File: config.mk
export PLATFORM = ihp-sg13g2
export DESIGN_NAME = discrete_source_mixer
export DESIGN_NICKNAME = d
export VERILOG_FILES = /design/src/rtl/discrete_mixer_pkg.sv /design/src/rtl/mixer_saturator.sv /design/src/rtl/discrete_source_mixer.sv
export SDC_FILE = /design/constraint.sdc
export NUM_CORES = 1
export LEC_CHECK = 0
export ABC_AREA = 1
export BUFFER_PORTS_ARGS = -buffer_cell sg13g2_buf_4
export CORE_MARGIN = 20
export CORE_UTILIZATION = 65
export CTS_BUF_LIST = sg13g2_buf_4 sg13g2_buf_8 sg13g2_buf_16
export DETAILED_ROUTE_END_ITERATION = 8
export PLACE_DENSITY = 0.87
export SETUP_SLACK_MARGIN = 0.1
export SYNTH_ARGS = -nofsm -noshare
export SYNTH_HDL_FRONTEND = slang
export SYNTH_SLANG_ARGS = --single-unit
File: constraint.sdc
create_clock -name clk -period 5.2 [get_ports clk]
set_input_delay 1.04 -clock clk [delete_from_list [all_inputs] [get_ports clk]]
set_output_delay 1.04 -clock clk [all_outputs]
set_load 0.005 [all_outputs]
File: src/rtl/discrete_mixer_pkg.sv
// Shared types and constants for the discrete source mixer and related audio blocks.
// The accumulator width gives headroom so that a full sum of NUM_SOURCES products never wraps.
package discrete_mixer_pkg;

    localparam int SAMPLE_WIDTH = 16;
    localparam int SAMPLE_MAX   = 32767;
    localparam int SAMPLE_MIN   = -32768;

    typedef enum logic [1:0] {
        IDLE,
        MAC,
        SAT
    } mixer_state_t;

    function automatic int acc_width(input int n, input int gw);
        return SAMPLE_WIDTH + gw + $clog2(n) + 1;
    endfunction

endpackage

File: src/rtl/mixer_saturator.sv
// Combinational arithmetic right shift followed by a clamp to a signed 16-bit sample.
// The shift floors toward -infinity; only the shifted value is clamped.
module mixer_saturator
    import discrete_mixer_pkg::*;
#(
    parameter int IN_W  = 27,
    parameter int SHIFT = 7
) (
    input  logic signed [IN_W-1:0]         din,
    output logic signed [SAMPLE_WIDTH-1:0] dout
);

    localparam logic signed [IN_W-1:0] MAX_C = IN_W'(SAMPLE_MAX);
    localparam logic signed [IN_W-1:0] MIN_C = IN_W'(SAMPLE_MIN);

    function automatic logic signed [SAMPLE_WIDTH-1:0] sat16(input logic signed [IN_W-1:0] v);
        if (v > MAX_C) begin
            return SAMPLE_WIDTH'(SAMPLE_MAX);
        end else if (v < MIN_C) begin
            return SAMPLE_WIDTH'(SAMPLE_MIN);
        end
        return v[SAMPLE_WIDTH-1:0];
    endfunction

    logic signed [IN_W-1:0] scaled;

    always_comb begin
        scaled = din >>> SHIFT;
        dout   = sat16(scaled);
    end

endmodule

File: src/rtl/discrete_source_mixer.sv
// Time-multiplexed mixer: snapshots all sources on a sample tick, runs one MAC per clock,
// then scales and saturates the sum into a single signed 16-bit output sample.
module discrete_source_mixer
    import discrete_mixer_pkg::*;
#(
    parameter int NUM_SOURCES = 4,
    parameter int GAIN_WIDTH  = 8
) (
    input  logic                                clk,
    input  logic                                reset_n,
    input  logic                                audio_clk_en,
    input  logic [NUM_SOURCES*SAMPLE_WIDTH-1:0] in_samples,
    input  logic [NUM_SOURCES*GAIN_WIDTH-1:0]   gains,
    output logic [SAMPLE_WIDTH-1:0]             out,
    output logic                                out_valid,
    output logic                                busy,
    output logic                                overrun
);

    localparam int ACC_W  = acc_width(NUM_SOURCES, GAIN_WIDTH);
    localparam int IDX_W  = (NUM_SOURCES > 1) ? $clog2(NUM_SOURCES) : 1;
    localparam int PROD_W = SAMPLE_WIDTH + GAIN_WIDTH + 1;
    localparam logic [IDX_W-1:0] LAST_IDX = IDX_W'(NUM_SOURCES - 1);

    mixer_state_t state, state_next;

    logic [IDX_W-1:0]               idx;
    logic signed [ACC_W-1:0]        acc;
    logic signed [SAMPLE_WIDTH-1:0] snap_sample [NUM_SOURCES];
    logic [GAIN_WIDTH-1:0]          snap_gain   [NUM_SOURCES];

    logic start;
    logic drop;

    logic signed [GAIN_WIDTH:0]     cur_gain;
    logic signed [PROD_W-1:0]       cur_prod;
    logic signed [SAMPLE_WIDTH-1:0] sat_out;

    always_ff @(posedge clk or negedge reset_n) begin
        if (!reset_n) begin
            state <= IDLE;
        end else begin
            state <= state_next;
        end
    end

    // Ticks arriving in MAC or SAT (including the SAT->IDLE edge) are dropped, never queued.
    always_comb begin
        state_next = state;
        start      = 1'b0;
        drop       = 1'b0;
        case (state)
            IDLE: begin
                if (audio_clk_en) begin
                    start      = 1'b1;
                    state_next = MAC;
                end
            end
            MAC: begin
                drop = audio_clk_en;
                if (idx == LAST_IDX) begin
                    state_next = SAT;
                end
            end
            SAT: begin
                drop       = audio_clk_en;
                state_next = IDLE;
            end
            default: state_next = IDLE;
        endcase
    end

    // Gain is zero-extended so the multiply stays signed without flipping large gains negative.
    always_comb begin
        cur_gain = signed'({1'b0, snap_gain[idx]});
        cur_prod = snap_sample[idx] * cur_gain;
    end

    mixer_saturator #(
        .IN_W  (ACC_W),
        .SHIFT (GAIN_WIDTH - 1)
    ) u_sat (
        .din  (acc),
        .dout (sat_out)
    );

    always_ff @(posedge clk or negedge reset_n) begin
        if (!reset_n) begin
            idx       <= '0;
            acc       <= '0;
            out       <= '0;
            out_valid <= 1'b0;
            busy      <= 1'b0;
            overrun   <= 1'b0;
            for (int i = 0; i < NUM_SOURCES; i++) begin
                snap_sample[i] <= '0;
                snap_gain[i]   <= '0;
            end
        end else begin
            busy      <= (state_next != IDLE);
            overrun   <= drop;
            out_valid <= (state == SAT);
            if (start) begin
                idx <= '0;
                acc <= '0;
                for (int i = 0; i < NUM_SOURCES; i++) begin
                    snap_sample[i] <= in_samples[SAMPLE_WIDTH*i +: SAMPLE_WIDTH];
                    snap_gain[i]   <= gains[GAIN_WIDTH*i +: GAIN_WIDTH];
                end
            end
            if (state == MAC) begin
                acc <= acc + ACC_W'(cur_prod);
                idx <= (idx == LAST_IDX) ? '0 : idx + 1'b1;
            end
            if (state == SAT) begin
                out <= sat_out;
            end
        end
    end

endmodule

Yosys cells after proc, flatten, opt, wreduce, memory -nomap -nowiden
Cells that the tools add are included.

Bits in registers: 146. Input bits: 99. Word-level logic and storage cells: 51.

$add $sub $neg: 2. $mul: 1. $lt $le $gt $ge: 3. Eq/ne operators: 3. Mux-type cells: 22. Bitwise operators: 1. Reduce and logical (&&, ||, !) cells: 4.

Operators with widths (count): two-way mux 16 bit (5); two-way mux 27 bit (2); binary-select mux 16 bit (select 2 bit) (1); adder 27 x 25 -> 27 bit (1); multiplier 16 x 9 -> 25 bit (1); > comparator 20 x 16 -> 1 bit (second input constant) (1); < comparator 20 x 16 -> 1 bit (second input constant) (1); binary-select mux 8 bit (select 2 bit) (1); two-way mux 8 bit (2); two-way mux 2 bit (5); two-way mux 1 bit (5); == test 2 bit (second input constant) (2); case mux 2 bit (2 select lines) (1); nonzero test 2 bit (2); >= comparator 3 bit (second input constant) (1); NOT 2 -> 3 bit (1); adder 2 x 1 -> 2 bit (second input constant) (1); == test 2 x 1 -> 1 bit (second input constant) (1); zero test 2 bit (1); OR reduction 2 bit (1).

Logic depth before layout (Yosys ltp)
Gate-level depths: netlist of run 1.

Depth after elaboration: 7. Gate-level depth with buffers: 52.

Hierarchy
A second synthesis of run 1 with hierarchy kept.

Cell total of the unflattened synthesis: 1770. Area, all modules: 23133.0 sq um.

By module, submodules not included: discrete_source_mixer (times used 1, cells an instance 1728, area each 22712.1 sq um, seq. area each 7152.4 sq um); mixer_saturator (times used 1, cells an instance 42, area each 420.9 sq um, seq. area each 0.0 sq um).

Worst setup path after synthesis of run 1
No wires, ideal clock.

Kind: reg2reg. From: reg idx[0]. To: reg acc[26]. Library setup time: 0.119 ns. Arrival time: 3.335 ns. Required time: 5.081 ns. Path slack: 1.746 ns. Stages on the path, launching flop included: 42. Period minus slack after synthesis: 3.454 ns. Cells stage by stage: dfrbpq_1 -> buf_16 -> buf_16 -> nand2_2 -> buf_8 -> inv_8 -> buf_16 -> nand2_2 -> nand2_2 -> a21oi_2 -> buf_4 -> buf_4 -> nor2_1 -> nor3_1 -> xor2_1 -> xor2_1 -> xor2_1 -> xor2_1 -> [... 6 more ...] -> nor2_1 -> nand3_1 -> nand2_2 -> nand3_1 -> nand2_2 -> nand3_1 -> nand2_2 -> nand2_1 -> nand2_2 -> nand2_1 -> nand2_2 -> nand2_1 -> nand2_2 -> nand2_2 -> nand2_1 -> nand2_1 -> nand3_1 -> nand2_1.

Word-level cells in the longest chain between the ends: 7. Elaborated cells on any way between the ends: 10. Those cells by class: 1 x add/sub; 1 x mul; 7 x mux; 1 x bitwise.

RTL lines: from (decl) (RTL line discrete_source_mixer.sv:27) `logic [IDX_W-1:0] idx;`; from (signal assigned) (RTL line discrete_source_mixer.sv:113) `idx <= (idx == LAST_IDX) ? '0 : idx + 1'b1;`; NOT 2 -> 3 bit (not written as such) (*) (RTL line discrete_source_mixer.sv:75, discrete_source_mixer.sv:76); binary-select mux 16 bit (select 2 bit) or binary-select mux 8 bit (select 2 bit) (tied branches) (RTL line discrete_source_mixer.sv:76, discrete_source_mixer.sv:75); two-way mux 16 bit (not written as such) or two-way mux 8 bit (tied branches) (2 in series) (RTL line discrete_source_mixer.sv:76, discrete_source_mixer.sv:75); multiplier 16 x 9 -> 25 bit (*) (RTL line discrete_source_mixer.sv:76) `cur_prod = snap_sample[idx] * cur_gain;`; adder 27 x 25 -> 27 bit (*) (RTL line discrete_source_mixer.sv:112) `acc <= acc + ACC_W'(cur_prod);`; two-way mux 27 bit (*) (RTL line discrete_source_mixer.sv:111) `if (state == MAC) begin`; to (signal assigned) (RTL line discrete_source_mixer.sv:112); to (decl) (RTL line discrete_source_mixer.sv:28) `logic signed [ACC_W-1:0] acc;`.

Every way passes the cells marked *; elsewhere a longest branch is shown, timed or not. The select of a mux whose other input is x is not followed. A chain may end at the register's enable or synchronous reset.

Worst setup path after layout of run 1
Ends and elaborated chain as after synthesis.

==> results of run 1 <==
## tightest hold or removal path, delay by kind of cell (launching register included)
kind	cells	cell delay [ps]
AO/OA/AOI/OAI	1	50
buffers and inverters	1	50
flip-flops	1	170
## kinds of logic after synthesis
kind of cell              Yosys count  synth area share, %
AOI/OAI and AO/OA                 252                 10.5
buffers and inverters             276                 10.1
DFF                               146                 30.5
xor gates and xnor gates          220                 13.6
muxes                              68                 5.26
and+or+nand+nor                   849                 30.0
## registers in the layout, summed over array words and instances (netlist names)
signal,cells
snap_gain,32
busy,1
idx,2
overrun,1
out_valid,1
state,2
snap_sample,64
out,16
acc,27
## through the flow
stage | util (%) | setup WS (ps) | instance area [sq um]
after floorplan | - | 1750 | 23400
after global placement | 69.6 | 914 | 24400
after detailed placement | 69.6 | 775 | 24400
after CTS | 74.1 | 740 | 26000
after global routing | 74.1 | 188 | 26000
final | 74.1 | 657 | 26000
## worst min-delay path by stage
stage,slack (ps),start,end,cells after the start
after floorplan,270,snap_gain[12]$_DFFE_PN0P_,snap_gain[12]$_DFFE_PN0P_,2
after global placement,280,snap_sample[7]$_DFFE_PN0P_,snap_sample[7]$_DFFE_PN0P_,2
after detailed placement,290,snap_sample[46]$_DFFE_PN0P_,snap_sample[46]$_DFFE_PN0P_,2
after CTS,300,out[5]$_DFFE_PN0P_,out[5]$_DFFE_PN0P_,2
after global routing,320,snap_gain[12]$_DFFE_PN0P_,snap_gain[12]$_DFFE_PN0P_,2
final,300,snap_sample[40]$_DFFE_PN0P_,snap_sample[40]$_DFFE_PN0P_,2
## routing by layer
layer / up-vias / GRT usage (%)
Metal1: 6152 / -
Metal2: 5451 / 31.3
Metal3: 542 / 19.3
Metal4: 8 / 0.743
Metal5: - / 0.0665
## final cells by class
cell class	instances	area share, %
Clock buffer	49	5.78
Multi-Input combinational cell	1389	53.5
Clock inverter	14	0.293
Timing Repair Buffer	205	8.98
Sequential cell	146	27.5
Inverter	178	3.96
## cells in the final DEF (no fill, tap or decap), types with 24 or more instances in the layout
cell type	instances
nand2b_1	56
mux2_1	68
and2_1	30
xnor2_1	115
nand3_1	105
inv_1	178
buf_1	88
nor2_1	234
xor2_1	105
buf_8	33
dfrbpq_1	146
nor2b_1	39
buf_4	117
nor2_2	24
nand2_1	262
o21ai_1	99
nand2_2	69
a21oi_1	93
a21o_1	36
==> impl_metrics.yaml, run 1 <==
outcome:
  outcome: "finished with violations"
  violations: "max-fanout violations"
drt:
  wirelength_metal2_um: 24600
  vias: 12153
  via_per_inst: 6.13
  drtIter0Drc: 784
  wl_um: 49500
  avgRoutedWirePerCell_um: 25.0
  wl_metal4_um: 3320
  wl_metal3_um: 21500
  ant_nets: 0
  highest-signal-layer: "Metal5"
  drc: 0
  drt_pass1_iterations: 5
place:
  place_hpwl_um: 38200
  dp.cells: 1918
  gp_congestion: 0.575
  portBuffers: 117
global_route:
  grt_pass1_wl_um: 77900
  first_global_vias: 11776
  globalRouteTotalUtil_pct: 12.5
  antenna_found_initial: 0
  grt_max_degree: 17
  grt-ovfl-total: 0
clock_tree:
  cts_tree: "built"
  clk_latency_ps: 380
  htree_levels: 5
  clk_pin_slew_ps: 30
  cts_resized: 0
  holdBufCountCts: 0
  cts_buffers: 49
  cts_root_buf: "buf_8"
  cts_setup_buffers: 0
  cts.sink_count: 146
  clockBufferDepth: 3
hold_path:
  min_path_type: "flop to flop"
cells_and_area:
  drive_gt1_share_pct: 14.2
  register_area_sq_um: 7150
  multi_input_area_sq_um: 13900
  nFillCells: 1563
  diodes: 0
  area_growth_pct: 11.0
  nNetsFinal: 2068
  instances_no_fill: 1981
sta:
  clock_skew_ps: 11.1
  finalMaxSlewViolations: 0
  fmax_mhz: 220
  final_hold_viol_count: 0
  fin_crit_ps: 4540
  whs_ps: 302
  relSlewSlack_pct: 80.1
  setup_violations: 0
  fin_crit_sh_pct: 87.4
  rsz0062_at_grt: "false"
  drv_fanout: 1
  worstMarginPinSlew_ps: 500
  setup_tns_ps: 0
setup_path:
  r2r_end: "acc[26]$_DFFE_PN0P_"
  critPathRequiredTime_ps: 5450
  worst-path-stages: 39
  arrival_ps: 4790
  r2r-start: "idx[0]$_DFFE_PN0P_"
  path_delay_family: "simple AND/OR/NAND/NOR gates"
  reg2reg_slack_ps: 660
  critical_path.endpoint_type: "flop"
  worstSetupPathType: "flop to flop"
  cp-startpoint: "idx[0]$_DFFE_PN0P_"
  worst-path-buf-inv: 6
  endpoint: "acc[26]$_DFFE_PN0P_"
  path_common_cell: "nand2_2"
  cp_slowest_stage_delay_ps: 250
  critPathMaxFanout: 8
  r2r_cells: 39
  cp_slowest_cell: "dfrbpq_1"
  crit_path_start_kind: "flop"
yosys:
  ys_seq_area_share_pct: 30.5
  netlist.area_leader.share_pct: 30.5
  avgSynthCellArea_sq_um: 12.9
  syn_area_sq_um: 23400
  yosys-top-cells-area: "dfrbpq_1, nand2_1, nor2_1"
  synthesis.nets: 1910
  synth_top_area_cell: "dfrbpq_1"
  synth_top_flop_cell: "dfrbpq_1"
  synth_warnings: 1
  synth.most_common_cell: "nand2_1"
  synthDistinctLibCells: 34
  netlist_top_cells_count: "nand2_1, nor2_1, inv_1"
  synthCells: 1811
  synth-seq-cells: 146
floorplanning:
  core_area_sq_um: 35100
  die_w_um: 230
  rows: 49
  boundaryPins: 118
  start_util_pct: 66.7
  taps: 0
  design.die.area_sq_um: 52800
  die-height_um: 230
run:
  cap_violations: 0
Power of run 1 is left out: the tool's default activity adds up to more than one toggle a clock period on the data nets, which glitch-free logic cannot reach.
==> run 2, diff against run 1 <==
--- a/config.mk
+++ b/config.mk
@@ -7,11 +7,13 @@
 export LEC_CHECK = 0
 export ABC_AREA = 1
 export BUFFER_PORTS_ARGS = -buffer_cell sg13g2_buf_4
+export CELL_PAD_IN_SITES_DETAIL_PLACEMENT = 1
+export CELL_PAD_IN_SITES_GLOBAL_PLACEMENT = 2
 export CORE_MARGIN = 20
-export CORE_UTILIZATION = 65
+export CORE_UTILIZATION = 42
 export CTS_BUF_LIST = sg13g2_buf_4 sg13g2_buf_8 sg13g2_buf_16
 export DETAILED_ROUTE_END_ITERATION = 8
-export PLACE_DENSITY = 0.87
+export PLACE_DENSITY_LB_ADDON = 0.1
 export SETUP_SLACK_MARGIN = 0.1
 export SYNTH_ARGS = -nofsm -noshare
 export SYNTH_HDL_FRONTEND = slang
==> run 2 against run 1 <==
Net effect: largest cell class unchanged; worst hold slack got worse by 8.5 ps; global-route usage fell by 3.1 points; first-iteration DRC count fell by 61%; non-clock buffer count fell by 1; the run still ends with max-fanout violations unresolved; maximum frequency rose by 0.29%; register-to-register slack barely moved; worst setup slack improved by 13 ps.
==> impl_metrics.yaml, run 2 (synthesized netlist as in run 1, its figures left out) <==
hold_path:
  min_path_type: "flop to flop"
  hold_path_end: "snap_gain[12]$_DFFE_PN0P_"
  worstHoldPathCells: 2
  hp-start: "snap_gain[12]$_DFFE_PN0P_"
floorplanning:
  design.die.area_sq_um: 76300
  boundaryPins: 118
  rows: 61
  core_area_sq_um: 54300
  taps: 0
  die-height_um: 276
  start_util_pct: 43.1
  die_w_um: 276
setup_path:
  r2r-start: "idx[0]$_DFFE_PN0P_"
  cp-startpoint: "idx[0]$_DFFE_PN0P_"
  reg2reg_slack_ps: 670
  r2r_end: "acc[25]$_DFFE_PN0P_"
  crit_path_start_kind: "flop"
  cp_slowest_cell: "dfrbpq_1"
  worstSetupPathType: "flop to flop"
  path_common_cell: "nand2_2"
  critPathMaxFanout: 8
  critical_path.endpoint_type: "flop"
  critPathRequiredTime_ps: 5470
  r2r_cells: 37
  cp_slowest_stage_delay_ps: 270
  arrival_ps: 4800
cells_and_area:
  layout_commonest_cell: "nand2_1"
  largest_reg_flops: 64
  regMostFlops: "snap_sample"
  area_growth_pct: 11.0
  drive_gt1_share_pct: 14.3
  nNetsFinal: 2067
  reg.largest.list: "snap_sample: 64 flops, snap_gain: 32 flops, acc: 27 flops"
  layout_common_cells: "nand2_1, nor2_1, inv_1, dfrbpq_1, buf_4"
  instances_no_fill: 1980
  diodes: 0
clock_tree:
  cts_tree: "built"
  clk_pin_slew_ps: 30
  clockBufferDepth: 3
  cts_setup_buffers: 0
  clk_latency_ps: 380
  cts_resized: 0
  cts_buffers: 49
  cts.sink_count: 146
  htree_levels: 5
  holdBufCountCts: 0
  cts_root_buf: "buf_8"
drt:
  wl_metal4_um: 660
  via_per_inst: 5.81
  vias: 11509
  ant_nets: 0
  drc: 0
  drtIter0Drc: 307
  wl_um: 54000
  wl_metal3_um: 24900
  avgRoutedWirePerCell_um: 27.2
  drt_pass1_iterations: 4
  wirelength_metal2_um: 28400
global_route:
  first_global_vias: 12623
  antenna_found_initial: 0
  globalRouteTotalUtil_pct: 9.38
  grt_pass1_wl_um: 84800
  grt_max_degree: 17
  grt-ovfl-total: 0
place:
  dp.cells: 1917
  portBuffers: 117
  place_hpwl_um: 44800
  gp_congestion: 0.550
outcome:
  violations: "max-fanout violations"
  outcome: "finished with violations"
sta:
  whs_ps: 293
  finalMaxSlewViolations: 0
  final_hold_viol_count: 0
  setup_tns_ps: 0
  fin_crit_sh_pct: 87.1
  clock_skew_ps: 12.9
  fmax_mhz: 221
  relSlewSlack_pct: 78.7
  setup_violations: 0
  fin_crit_ps: 4530
  rsz0062_at_grt: "false"
  drv_fanout: 1
  worstMarginPinSlew_ps: 534
run:
  cap_violations: 0
==> run 2: cell count changes in the layout (fill, tap and decap cells not counted), sizes merged <==
cell  change
buf       -1
==> run 2: worst max path at each step <==
stage	endpoint
final	acc[25]$_DFFE_PN0P_
after global routing	acc[25]$_DFFE_PN0P_
after CTS	acc[25]$_DFFE_PN0P_
after detailed placement	acc[25]$_DFFE_PN0P_
after global placement	acc[25]$_DFFE_PN0P_
after floorplan	acc[26]$_DFFE_PN0P_
==> run 2: cell type report <==
cell class	instances	area, sq um
fill	3977	28300
multi-input combinational	1389	13900
sequential	146	7150
timing repair buffer	204	2340
clock buffer	49	1500
inverter	178	1030
clock inverter	14	76.2
==> run 2: metal layers <==
metal   global-route usage [%]  vias to the layer above  part of all wire (%)
Metal1                       -                     6147                     -
Metal2                    22.5                     5270                    53
Metal3                    15.6                       92                    46
Metal4                  0.0730                        0                   1.2
Metal5                       0                        -                     0
==> run 2: critical path, delay by kind of cell, from the launching register on <==
family | cells | cell delay [ps]
buffers and inverters | 7 | 1060
xor gates and xnor gates | 9 | 1480
DFF | 1 | 270
and+or+nand+nor | 19 | 1440
AOI/OAI and AO/OA | 2 | 180
==> run 2: per-stage QoR <==
stage                     setup WS, ps  instance area [sq um]  utilization, %
final                              670                  26000            47.9
after global routing               224                  26000            47.9
after global placement             814                  24400            45.0
after CTS                          611                  26000            47.9
after floorplan                   1750                  23400               -
after detailed placement           676                  24400            45.0
Power of run 2 is left out for the same reason.
==> run 3, diff against run 2 <==
--- a/config.mk
+++ b/config.mk
@@ -14,6 +14,7 @@
 export CTS_BUF_LIST = sg13g2_buf_4 sg13g2_buf_8 sg13g2_buf_16
 export DETAILED_ROUTE_END_ITERATION = 8
 export PLACE_DENSITY_LB_ADDON = 0.1
+export RECOVER_POWER = 50
 export SETUP_SLACK_MARGIN = 0.1
 export SYNTH_ARGS = -nofsm -noshare
 export SYNTH_HDL_FRONTEND = slang
==> run 3 against run 2 <==
Net effect: the flow still finishes with violations (max-fanout violations); final area about the same; first-iteration DRC count is 27% higher; worst hold slack is essentially flat; largest cell class unchanged.
==> impl_metrics.yaml, run 3 (synthesized netlist as in run 1, its figures left out) <==
floorplanning:
  die_w_um: 276
  die-height_um: 276
  taps: 0
  boundaryPins: 118
  start_util_pct: 43.1
  rows: 61
  core_area_sq_um: 54300
  design.die.area_sq_um: 76300
global_route:
  first_global_vias: 12623
  globalRouteTotalUtil_pct: 9.38
  grt-ovfl-total: 0
  grt_max_degree: 17
  antenna_found_initial: 0
  grt_pass1_wl_um: 84800
run:
  cap_violations: 0
hold_path:
  min_path_type: "flop to flop"
drt:
  ant_nets: 0
  drc: 0
  vias: 11536
  via_per_inst: 5.83
  avgRoutedWirePerCell_um: 27.3
  wl_um: 54000
  drtIter0Drc: 391
  drt_pass1_iterations: 6
cells_and_area:
  nFillCells: 3978
  regMostFlops: "snap_sample"
  reg.largest.list: "snap_sample: 64 flops, snap_gain: 32 flops, acc: 27 flops"
  layout_commonest_cell: "nand2_1"
  nNetsFinal: 2067
  layout_common_cells: "nand2_1, nor2_1, inv_1, dfrbpq_1, xnor2_1"
  area_growth_pct: 11.0
  diodes: 0
  drive_gt1_share_pct: 13.1
  largest_reg_flops: 64
  fin_area_sq_um: 26000
sta:
  worstMarginPinSlew_ps: 541
  clock_skew_ps: 13.3
  finalMaxSlewViolations: 0
  final_hold_viol_count: 0
  setup_tns_ps: 0
  fmax_mhz: 222
  whs_ps: 293
  drv_fanout: 1
  fin_crit_ps: 4510
  rsz0062_at_grt: "false"
  setup_violations: 0
  fin_crit_sh_pct: 86.7
  relSlewSlack_pct: 78.4
setup_path:
  critPathRequiredTime_ps: 5470
  cp_slowest_stage_delay_ps: 260
  path_common_cell: "nand2_2"
  worstSetupPathType: "flop to flop"
  crit_path_start_kind: "flop"
  critical_path.endpoint_type: "flop"
  cp_slowest_cell: "dfrbpq_1"
  critPathMaxFanout: 8
  arrival_ps: 4770
clock_tree:
  cts_resized: 0
  cts_buffers: 49
  clk_latency_ps: 380
  holdBufCountCts: 0
  cts_tree: "built"
  cts_setup_buffers: 0
  clockBufferDepth: 3
  cts_root_buf: "buf_8"
  clk_pin_slew_ps: 30
  cts.sink_count: 146
  htree_levels: 5
place:
  gp_congestion: 0.550
  portBuffers: 117
  place_hpwl_um: 44800
  post_dp_cell_area_sq_um: 24400
outcome:
  outcome: "finished with violations"
  violations: "max-fanout violations"
run 3: layout make-up:
class                           count  area (sq um)  share of cell area, %
Clock inverter                     14          76.2                  0.293
Inverter                          178          1030                   3.96
Timing Repair Buffer              204          2320                   8.94
Multi-Input combinational cell   1389         13900                   53.5
Clock buffer                       49          1500                   5.78
Sequential cell                   146          7150                   27.5
run 3: final timing paths:
kind | depth (start not counted) | start | endpoint | slack, ps
min reg2reg | 2 | snap_gain[12]$_DFFE_PN0P_ | snap_gain[12]$_DFFE_PN0P_ | 290
min in group asynchronous | 1 | reset_n | snap_sample[11]$_DFFE_PN0P_ | 1040
min | 2 | snap_gain[12]$_DFFE_PN0P_ | snap_gain[12]$_DFFE_PN0P_ | 290
max reg2reg | 37 | idx[0]$_DFFE_PN0P_ | acc[25]$_DFFE_PN0P_ | 690
max in group asynchronous | 6 | reset_n | out[9]$_DFFE_PN0P_ | 2800
max | 37 | idx[0]$_DFFE_PN0P_ | acc[25]$_DFFE_PN0P_ | 690
run 3: stage by stage:
step / std cells / setup slack, ps / util, %
2_1_floorplan: 1811 / 1750 / -
3_3_place_gp: 1917 / 814 / 45.0
3_5_place_dp: 1917 / 676 / 45.0
4_1_cts: 1980 / 611 / 47.9
5_1_grt: 1980 / 235 / 47.9
6_report: 1980 / 691 / 47.9
run 3: critical path: cells and delay by family, from the launching register on:
family	cells	cell delay, ps
and+or+nand+nor	19	1440
AOI/OAI and AO/OA	2	180
xor gates and xnor gates	9	1470
DFF	1	260
buffers and inverters	7	1040
run 3: per-layer routing:
layer | track usage (%) | wire, um | up-vias
Metal5 | 0 | 12 | -
Metal1 | - | - | 6149
Metal4 | 0.0730 | 589 | 2
Metal3 | 15.6 | 24900 | 99
Metal2 | 22.5 | 28500 | 5286
Power of run 3 is left out for the same reason.
